==> src/rtl/pdm_cic_decimator.sv <==
// pdm_cic_decimator
//   PDM microphone front end: generates the microphone bit clock, captures the
//   1-bit PDM stream and decimates it with a 3rd-order CIC filter. It delivers
//   signed 16-bit PCM samples on a valid/ready stream.
//
// Ports
//   clk           system clock (PLL output, 120 MHz)
//   rst           asynchronous, active-high reset
//   en            capture enable; low holds the divider and clears the filter
//   pdm_clk       microphone bit clock (registered)
//   pdm_dat       microphone data, already synchronised
//   sample_data   signed PCM sample
//   sample_valid  sample_data holds an undelivered sample
//   sample_ready  downstream accepts the sample
//   overrun       sticky: a sample was dropped because the held one was not taken
//   drop_count    (PDM_DROP_CNT_EN only) saturating count of dropped samples
//
// Build option
//   PDM_DROP_CNT_EN  adds the drop_count port and its counter.
module pdm_cic_decimator #(
  parameter int unsigned CLK_DIV      = 40,
  parameter int unsigned SAMPLE_PHASE = 39,
  parameter int unsigned DECIM_LOG2   = 6
) (
  input  logic        clk,
  input  logic        rst,
  input  logic        en,
  output logic        pdm_clk,
  input  logic        pdm_dat,
  output logic [15:0] sample_data,
  output logic        sample_valid,
  input  logic        sample_ready,
  output logic        overrun
`ifdef PDM_DROP_CNT_EN
  ,
  output logic [15:0] drop_count
`endif
);

  localparam int unsigned ACC_W = 3 * DECIM_LOG2 + 2;
  localparam int unsigned SHIFT = 3 * DECIM_LOG2 - 15;
  localparam int unsigned DIV_W = $clog2(CLK_DIV);

  localparam logic [DIV_W-1:0] DIV_LAST = DIV_W'(CLK_DIV - 1);
  localparam logic [DIV_W-1:0] DIV_HALF = DIV_W'(CLK_DIV / 2);
  localparam logic [DIV_W-1:0] DIV_CAP  = DIV_W'(SAMPLE_PHASE);

  localparam logic signed [ACC_W-1:0] PCM_MAX = ACC_W'(32767);
  localparam logic signed [ACC_W-1:0] PCM_MIN = ACC_W'(-32768);

  localparam logic [1:0] WARM_DONE = 2'd3;

  logic [DIV_W-1:0]        div_cnt;
  logic [DIV_W-1:0]        div_next;
  logic                    capture;
  logic [DECIM_LOG2-1:0]   dec_cnt;
  logic                    strobe;
  logic [1:0]              warm_cnt;

  logic signed [ACC_W-1:0] x_in;
  logic signed [ACC_W-1:0] int1, int2, int3;
  logic signed [ACC_W-1:0] dly1, dly2, dly3;
  logic signed [ACC_W-1:0] c1, c2, c3;
  logic signed [ACC_W-1:0] scaled;
  logic [15:0]             pcm;
  logic                    new_sample;

  always_comb begin
    div_next   = (div_cnt == DIV_LAST) ? '0 : div_cnt + 1'b1;
    capture    = en && (div_cnt == DIV_CAP);
    x_in       = pdm_dat ? ACC_W'(1) : '1;

    c1         = int3 - dly1;
    c2         = c1 - dly2;
    c3         = c2 - dly3;

    scaled     = c3 >>> SHIFT;
    if (scaled > PCM_MAX) begin
      pcm = 16'h7FFF;
    end else if (scaled < PCM_MIN) begin
      pcm = 16'h8000;
    end else begin
      pcm = scaled[15:0];
    end

    new_sample = en && strobe && (warm_cnt == WARM_DONE);
  end

  // pdm_clk is registered from the value div_cnt is about to take, so the
  // registered clock tracks div_cnt with no extra cycle of skew.
  always_ff @(posedge clk or posedge rst) begin
    if (rst) begin
      div_cnt <= '0;
      pdm_clk <= 1'b0;
    end else if (!en) begin
      div_cnt <= '0;
      pdm_clk <= 1'b0;
    end else begin
      div_cnt <= div_next;
      pdm_clk <= (div_next < DIV_HALF);
    end
  end

  // CIC integrators run at the bit rate; the combs run once per window on the
  // cycle after the window's last capture, when int3 already includes it.
  always_ff @(posedge clk or posedge rst) begin
    if (rst) begin
      dec_cnt  <= '0;
      strobe   <= 1'b0;
      warm_cnt <= '0;
      int1     <= '0;
      int2     <= '0;
      int3     <= '0;
      dly1     <= '0;
      dly2     <= '0;
      dly3     <= '0;
    end else if (!en) begin
      dec_cnt  <= '0;
      strobe   <= 1'b0;
      warm_cnt <= '0;
      int1     <= '0;
      int2     <= '0;
      int3     <= '0;
      dly1     <= '0;
      dly2     <= '0;
      dly3     <= '0;
    end else begin
      strobe <= capture && (dec_cnt == '1);
      if (capture) begin
        dec_cnt <= dec_cnt + 1'b1;
        int1    <= int1 + x_in;
        int2    <= int2 + int1;
        int3    <= int3 + int2;
      end
      if (strobe) begin
        dly1 <= int3;
        dly2 <= c1;
        dly3 <= c2;
        // The first results after a restart come from a partly filled comb
        // history and are discarded.
        if (warm_cnt != WARM_DONE) begin
          warm_cnt <= warm_cnt + 2'd1;
        end
      end
    end
  end

  always_ff @(posedge clk or posedge rst) begin
    if (rst) begin
      sample_data  <= '0;
      sample_valid <= 1'b0;
      overrun      <= 1'b0;
`ifdef PDM_DROP_CNT_EN
      drop_count   <= '0;
`endif
    end else begin
      if (new_sample) begin
        if (sample_valid && !sample_ready) begin
          overrun <= 1'b1;
`ifdef PDM_DROP_CNT_EN
          if (drop_count != 16'hFFFF) begin
            drop_count <= drop_count + 16'd1;
          end
`endif
        end else begin
          sample_data  <= pcm;
          sample_valid <= 1'b1;
        end
      end else if (sample_ready) begin
        sample_valid <= 1'b0;
      end
    end
  end

endmodule

==> config.mk <==
export PLATFORM = asap7
export DESIGN_NAME = pdm_cic_decimator
export DESIGN_NICKNAME = d
export VERILOG_FILES = /design/src/rtl/pdm_cic_decimator.sv
export SDC_FILE = /design/constraint.sdc
export NUM_CORES = 1
export LEC_CHECK = 0
export BUFFER_PORTS_ARGS = -buffer_cell BUFx4_ASAP7_75t_R
export CAP_MARGIN = 20
export CORE_MARGIN = 0.5
export CORE_UTILIZATION = 50
export CORNER = WC
export DETAILED_ROUTE_END_ITERATION = 8
export GPL_TIMING_DRIVEN = 1
export PLACE_DENSITY_LB_ADDON = 0.12
export SLEW_MARGIN = 10
export SYNTH_ARGS = -nofsm -noshare
export SYNTH_HDL_FRONTEND = slang
export SYNTH_SLANG_ARGS = --single-unit
==> constraint.sdc <==
# times in ps, capacitances in fF
create_clock -name clk -period 3490 [get_ports clk]
set_input_delay 523.5 -clock clk [delete_from_list [all_inputs] [get_ports clk]]
set_output_delay 523.5 -clock clk [all_outputs]
set_load 2 [all_outputs]
==> qor.csv, run 1 <==
metric,value,unit
status,"finished, final reports clean",
Sw Ratio,29.6,%
cell area after synthesis,191,um^2
"Top FF cell, synth",DFFASRHQNx1,
period utilization,41.7,%
Post-route DRC,0,
Synth area leaders,"DFFASRHQNx1, XNOR2x2, MAJx2",
chip width,20.6,um
Yosys top cell area share,30.5,%
GPL Wtd Cong,0.560,
maximum buffer depth of the clock tree,2,
"top cells by count, synth","DFFASRHQNx1, BUFx2, INVx1",
clock tree skew after final layout,10.1,ps
global-route wire length before repair,5340,um
Max Fclk,687,MHz
die area,423,um^2
setup tns final,0,ps
Worst path most repeated cell,FAx1,
Resized cells post-CTS,0,
Yosys top cell by area,DFFASRHQNx1,
antenna-violating nets left,0,
M3 WL,1710,um
Worst setup SP type,input port,
DR vias,12400,
M2 WL,1310,um
CTS tree,done,
Worst VDD drop,0.232,mV
WP data required,3581,ps
H-Tree Depth,4,
Seq pwr share,34.7,%
initial core utilization,50.5,%
Pleak,2760,nW
CTS Buf Count,17,
P&R area growth vs syn,4.17,%
Worst Max-Slew Pin Slew,257,ps
Skew-Pair Late Insertion Delay,132,ps
largest net degree at the start of global routing,72,
fin nets,1509,
number of global-route vias before repair,11500,
Yosys warning count,1,
CP Capture Type,flop,
maxcap violations,0,
"Arr. time, crit path",1547,ps
Clock Tree Root,BUFx4,
synthesized area per cell,0.134,um^2
Port Buffers,23,
Clock Sinks,154,
slowest cell on the critical path,OR4x1,
GR Overflow Total,0,
top layer reached by signal wires,M5,
Rows,72,
Detailed Place HPWL,2290,um
"Setup violations, final",0,
placeable core area,379,um^2
Synth cell types,49,
multi-input logic area,117,um^2
Clock power frac,56.5,%
Comb power frac,8.8,%
RSZ-0062 raised after global routing,false,
net load switching power,0.0193,mW
Die Y,20.6,um
violation count after the first detailed-route iteration,371,
Async SR Flop Fraction,100,%
GRT Util Overall,9.37,%
final hold violations,0,
total iterations of the first detailed-routing run,5,
Cell Int Power,0.0432,mW
# IOs,24,
ant diodes,0,
CP peak stage delay,68,ps
overall power,0.0653,mW
Final min period,1456,ps
Max transition margin,19.7,%
vias per cell,7.58,
Reg area,58.4,um^2
Power Dens Cells,327,nW/um^2
Crit Path Max Fanout,26,
crit-path cells,BUFx4 > FAx1 > INVx1 > FAx1 > FAx1 > FAx1 > INVx1 > FAx1 > INVx1 > OR4x1 > AO21x1 > OA21x2 > AO21x1 > AO21x1 > OA21x2 > AO21x1 > OA21x2 > AOI21x1 > FAx1 > OR4x1 > AO21x1 > XNOR2x2 > AND2x2,
WL/cell,1.96,um
crit path kind,in2reg,
# fillers,2007,
Hold Buf Count CTS,0,
Pins Over Slew Limit,0,
Setup Buffers After CTS,0,
sequential element share of the synthesized area,30.5,%
worst hold-check path type,reg2reg,
cell with the most instances after synthesis,DFFASRHQNx1,
Routed M4 length,151,um
share of cells above drive strength 1,37.5,%
"wirelength, routed",3210,um
Post-Synthesis Cells,1425,
#FFs+latches synth,154,
clock slew at reported path FFs,23,ps
power groups by stage:
stage / Clock (mW) / Combinational [mW] / Sequential (mW)
4_1_cts: 0.0375 / 0.00575 / 0.0227
6_report: 0.0369 / 0.00574 / 0.0227
3_5_place_dp: 0 / 0.00574 / 0.0232
5_1_grt: 0.0390 / 0.00603 / 0.0227
2_1_floorplan: 0 / 0.00542 / 0.0232
3_3_place_gp: 0 / 0.00574 / 0.0232
critical path, delay by kind of cell:
| family | cells | cell delay (ps) |
|---|---|---|
| AOI/OAI and AO/OA | 9 | 323 |
| xor gates and xnor gates | 1 | 43 |
| adders and majority gates | 6 | 315 |
| buffers and inverters | 4 | 181 |
| and+or+nand+nor | 3 | 158 |
state kept, by name, indices dropped and copies added, names as in the netlist:
register / flops
sample_valid: 1
pdm_clk: 1
warm_cnt: 2
overrun: 1
dly1: 20
sample_data: 16
div_cnt: 6
dec_cnt: 6
int2: 20
strobe: 1
dly2: 20
dly3: 20
int1: 20
int3: 20
layout make-up:
type                            count  area share (%)
Tap cell                          144            2.11
Multi-Input combinational cell   1016            58.7
Inverter                          107            2.40
Clock buffer                       23            2.11
Tie cell                          154            3.38
Timing Repair Buffer               31            1.54
Sequential cell                   154            29.3
Clock inverter                      8           0.468
cell usage in the layout, fill, tap and decap left out, types with 51 or more instances in the layout:
cell	count
OR3x1	57
OA21x2	51
OAI21x1	54
MAJx2	84
XNOR2x2	81
OA211x2	79
AND2x2	90
NAND2x1	97
TIEHIx1	154
AO21x1	82
DFFASRHQNx1	154
AND3x1	79
INVx1	102
kinds of logic after synthesis:
| group | share of synthesized area, % |
|---|---|
| AND/OR/NAND/NOR | 20.6 |
| AO/OA/AOI/OAI | 21.5 |
| buffers and inverters | 8.30 |
| flip-flops | 30.5 |
| XOR/XNOR | 10.8 |
| adder cells (fa/ha/maj) | 8.21 |
| other | 0.0229 |
path summary, 6_finish.rpt:
kind | start | to | slack [ps] | cells after the start
min in group asynchronous | rst | warm_cnt[1] | 450 | 2
worst min-delay path | overrun | overrun | 81 | 1
worst min register to register | overrun | overrun | 81 | 1
max in group asynchronous | rst | int3[18] | 2809 | 3
worst max register to register | int3[0] | sample_data[3] | 2120 | 22
worst max-delay path | pdm_dat | int1[19] | 2034 | 23
layer usage:
layer / GRT usage, % / up-vias
M1: - / 4796
M2: 21.8 / 7188
M3: 20.1 / 373
M4: 2.08 / 49
M5: 1.63 / 0
M6: 0 / 0
M7: 0 / -
through the flow:
| step | area, um^2 | setup WS (ps) | hold WS (ps) | util (%) | cells |
|---|---|---|---|---|---|
| 4_1_cts | 199 | 2036 | 82.4 | 52.6 | 1637 |
| 3_5_place_dp | 194 | 1906 | 82.4 | 51.3 | 1606 |
| 6_report | 199 | 2034 | 81.3 | 52.6 | 1637 |
| 3_3_place_gp | 194 | 1915 | 81.6 | 51.3 | 1606 |
| 5_1_grt | 199 | 2008 | 86.7 | 52.6 | 1637 |
| 2_1_floorplan | 198 | 2048 | 78.0 | - | 1578 |
(Power assumes the default switching activity.)
==> run 2, diff against run 1 <==
Clock period 3490 ps to 1450 ps, I/O delays scaled along.
==> qor.csv, run 2 (synthesis results as in run 1) <==
metric,value,unit
vias per cell,7.62,
ant diodes,0,
H-Tree Depth,4,
most frequent cells in the layout,"DFFASRHQNx1, TIEHIx1, INVx1, NAND2x1, AND2x2",
GR Overflow Total,0,
# fillers,2015,
multi-input logic area,117,um^2
GRT Util Overall,9.51,%
Worst VDD drop,0.536,mV
Detailed Place HPWL,2300,um
Max Fclk,742,MHz
Seq pwr share,34.7,%
antenna-violating nets left,0,
# IOs,24,
maxcap violations,0,
share of cells above drive strength 1,37.6,%
WL/cell,1.98,um
Skew-Pair Late Insertion Delay,130,ps
largest net degree at the start of global routing,85,
violation count after the first detailed-route iteration,209,
crit path kind,reg2reg,
Sw Ratio,32.7,%
P&R area growth vs syn,4.66,%
final hold violations,0,
final core occ,52.9,%
worst setup path startpoint,int3[0],
Cells after DPL,1607,
WP data required,1546,ps
net load switching power,0.0509,mW
Clock Tree Root,BUFx4,
global-route wire length before repair,5420,um
die area,423,um^2
reg2reg path depth,22,
Crit Path Max Fanout,15,
Reg area,58.4,um^2
Hold WS,83.2,ps
setup tns final,0,ps
reg2reg setup slack,103,ps
Pins Over Slew Limit,0,
"Setup violations, final",0,
maximum buffer depth of the clock tree,2,
clock slew at reported path FFs,26,ps
Finished Layout Cells,1639,
r2r startpoint,int3[0],
Resized cells post-CTS,0,
Rows,72,
Die Y,20.6,um
fin nets,1510,
Max transition margin,24.5,%
period utilization,92.9,%
clock tree skew after final layout,9.35,ps
Hold EP,overrun,
Final min period,1347,ps
chip width,20.6,um
worst hold-check path type,reg2reg,
total iterations of the first detailed-routing run,4,
"Arr. time, crit path",1444,ps
"wirelength, routed",3250,um
Setup Buffers After CTS,0,
CP Capture Type,flop,
r2r endpoint,sample_data[4],
Comb power frac,6.8,%
Clock power frac,58.5,%
Post-route DRC,0,
Hold Buf Count CTS,0,
CTS tree,done,
min-delay src,overrun,
status,"finished, final reports clean",
number of global-route vias before repair,11600,
CTS Buf Count,17,
placeable core area,379,um^2
Power Dens Cells,778,nW/um^2
Pleak,2760,nW
Worst Hold Path Cells,1,
DR vias,12500,
RSZ-0062 raised after global routing,false,
initial core utilization,50.5,%
GPL Wtd Cong,0.561,
Worst setup SP type,flop,
Clock Sinks,154,
Port Buffers,23,
Cell Int Power,0.102,mW
Worst Max-Slew Pin Slew,242,ps
-- run 2: critical path: stages (launching register included) --
cell	delay [ps]
DFFASRHQNx1	130
AND2x2	53
FAx1	68
INVx1	37
FAx1	52
FAx1	50
FAx1	58
INVx1	34
FAx1	150
FAx1	64
INVx1	44
FAx1	53
INVx1	29
MAJx2	54
AO211x2	38
AND4x1	33
OA22x2	49
AO21x1	38
AO31x2	36
AO21x1	36
XOR2x2	105
MAJx2	66
OA21x2	30
-- run 2: layer usage --
| metal | wire length, um | vias to the layer above | part of all wire [%] | track usage [%] |
|---|---|---|---|---|
| M2 | 1340 | 7321 | 41 | 22.3 |
| M6 | 0 | 0 | 0 | 0 |
| M1 | - | 4798 | - | - |
| M3 | 1740 | 328 | 53 | 20.4 |
| M7 | 0 | - | 0 | 0 |
| M5 | 41 | 0 | 1.3 | 1.94 |
| M4 | 129 | 40 | 4.0 | 1.52 |
-- run 2: layout make-up --
class	instances	area share [%]
Multi-Input combinational cell	1016	58.4
Tap cell	144	2.10
Clock buffer	19	1.89
Clock inverter	13	1.06
Tie cell	154	3.36
Timing Repair Buffer	32	1.62
Sequential cell	154	29.1
Inverter	107	2.39
-- run 2: worst max-delay path by stage --
| stage | endpoint | cells after the start | slack [ps] |
|---|---|---|---|
| global route | sample_data[4] | 22 | 21 |
| CTS | sample_data[4] | 22 | 95 |
| global placement | sample_data[4] | 22 | 116 |
| floorplan | sample_data[3] | 26 | 213 |
| finish | sample_data[4] | 22 | 103 |
| detailed placement | sample_data[5] | 22 | 102 |
-- run 2: metrics by stage --
| step | cell area [um^2] | power [mW] | worst slack [ps] |
|---|---|---|---|
| detailed placement | 194 | 0.0661 | 102 |
| global placement | 194 | 0.0661 | 116 |
| global route | 200 | 0.161 | 21.2 |
| finish | 200 | 0.156 | 103 |
| floorplan | 198 | 0.0650 | 213 |
| CTS | 200 | 0.157 | 94.9 |
-- run 2: power groups by stage --
stage | clock [mW] | sequential (mW) | combinational, mW
floorplan | 0 | 0.0555 | 0.00943
detailed placement | 0 | 0.0555 | 0.0106
global placement | 0 | 0.0555 | 0.0106
finish | 0.0911 | 0.0541 | 0.0106
CTS | 0.0927 | 0.0541 | 0.0106
global route | 0.0956 | 0.0541 | 0.0113
==> run 3, diff against run 2 <==
Settings changed: CELL_PAD_IN_SITES_DETAIL_PLACEMENT from default to 0, CELL_PAD_IN_SITES_GLOBAL_PLACEMENT from default to 1, SKIP_CTS_REPAIR_TIMING from default to 1.
==> qor.csv, run 3 (synthesis results as in run 1) <==
metric,value,unit
placeable core area,379,um^2
RSZ-0062 raised after global routing,false,
H-Tree Depth,4,
worst hold-check path type,reg2reg,
Post-route DRC,0,
Reg area,58.4,um^2
Pleak,2760,nW
Max Fclk,747,MHz
overall power,0.153,mW
period utilization,92.3,%
Rows,72,
Crit Path Max Fanout,15,
reg2reg setup slack,112,ps
crit path kind,reg2reg,
# fillers,2080,
Detailed Place HPWL,2360,um
global-route wire length before repair,5520,um
clock tree skew after final layout,10.0,ps
Clock Sinks,154,
multi-input logic area,117,um^2
CTS tree,done,
CTS Buf Count,17,
ant diodes,0,
setup tns final,0,ps
status,"finished, final reports clean",
Worst Max-Slew Pin Slew,235,ps
vias per cell,7.69,
r2r startpoint,dly1[0],
WL/cell,2.05,um
Pins Over Slew Limit,0,
Port Buffers,23,
"wirelength, routed",3360,um
number of global-route vias before repair,11400,
die area,423,um^2
most frequent cells in the layout,"DFFASRHQNx1, TIEHIx1, INVx1, NAND2x1, AND2x2",
# IOs,24,
r2r endpoint,sample_data[10],
"Arr. time, crit path",1439,ps
chip width,20.6,um
Clock Tree Root,BUFx4,
Hold EP,overrun,
M2 WL,1440,um
GRT Util Overall,9.87,%
total iterations of the first detailed-routing run,4,
reg2reg path depth,23,
P&R area growth vs syn,4.38,%
Die Y,20.6,um
Worst setup SP type,flop,
GR Overflow Total,0,
Routed M4 length,160,um
final hold violations,0,
Final min period,1338,ps
antenna-violating nets left,0,
M3 WL,1700,um
GPL Wtd Cong,0.539,
violation count after the first detailed-route iteration,304,
fin nets,1512,
maxcap violations,0,
"Setup violations, final",0,
maximum buffer depth of the clock tree,2,
largest net degree at the start of global routing,74,
WP data required,1551,ps
Worst Hold Path Cells,1,
Worst VDD drop,0.525,mV
min-delay src,overrun,
DR vias,12600,
Max transition margin,26.5,%
initial core utilization,50.5,%
Skew-Pair Late Insertion Delay,136,ps
clock slew at reported path FFs,26,ps
CP Capture Type,flop,
Power Dens Cells,765,nW/um^2
share of cells above drive strength 1,37.7,%
## run 3: metal layers
| metal | GRT usage [%] | up-vias | share of wire [%] |
|---|---|---|---|
| M1 | - | 4800 | - |
| M2 | 23.8 | 7362 | 43 |
| M3 | 20.0 | 409 | 51 |
| M4 | 2.32 | 44 | 4.8 |
| M5 | 2.19 | 0 | 1.4 |
| M6 | 0 | 0 | 0 |
| M7 | 0 | - | 0 |
## run 3: how the worst max path moves through the flow
stage,startpoint,endpoint,slack [ps],depth (start not counted)
floorplan,int3[0],sample_data[3],213,26
global placement,dly1[0],sample_data[4],127,23
detailed placement,dly1[0],sample_data[5],116,23
CTS,dly1[0],sample_data[8],110,23
global route,dly1[0],sample_data[5],50,23
finish,dly1[0],sample_data[10],112,23
## run 3: per-stage QoR
step | utilization (%) | setup slack (ps) | instances | cell area, um^2 | hold WS [ps]
2_1_floorplan | - | 213 | 1578 | 198 | 78.0
6_report | 52.7 | 112 | 1641 | 200 | 81.2
5_1_grt | 52.7 | 50.4 | 1641 | 200 | 86.4
4_1_cts | 52.7 | 110 | 1641 | 200 | 82.3
3_5_place_dp | 51.3 | 116 | 1609 | 194 | 82.4
3_3_place_gp | 51.3 | 127 | 1609 | 194 | 80.8
## run 3: area by class of cell
| cell class | count | area share, % |
|---|---|---|
| Sequential cell | 154 | 29.2 |
| Clock inverter | 12 | 0.752 |
| Inverter | 107 | 2.39 |
| Clock buffer | 20 | 1.90 |
| Multi-Input combinational cell | 1016 | 58.6 |
| Tie cell | 154 | 3.37 |
| Tap cell | 144 | 2.10 |
| Timing Repair Buffer | 34 | 1.66 |
## run 3: power breakdown
part	total [mW]	internal (mW)	leakage [nW]	switching [mW]
Combinational	0.0106	0.00156	2390	0.00670
Sequential	0.0542	0.0537	278	0.000162
Clock	0.0881	0.0459	94.7	0.0421
## run 3: critical path: stages, from the launching register on
cell	delay (ps)
DFFASRHQNx1	98
INVx1	28
AND2x2	36
FAx1	76
INVx1	38
FAx1	52
FAx1	50
FAx1	58
INVx1	33
FAx1	154
FAx1	64
INVx1	44
FAx1	52
INVx1	29
MAJx2	55
AO211x2	37
AND4x1	33
OA22x2	49
AO21x1	38
AO31x2	36
AO21x1	36
XOR2x2	105
MAJx2	66
OA21x2	31
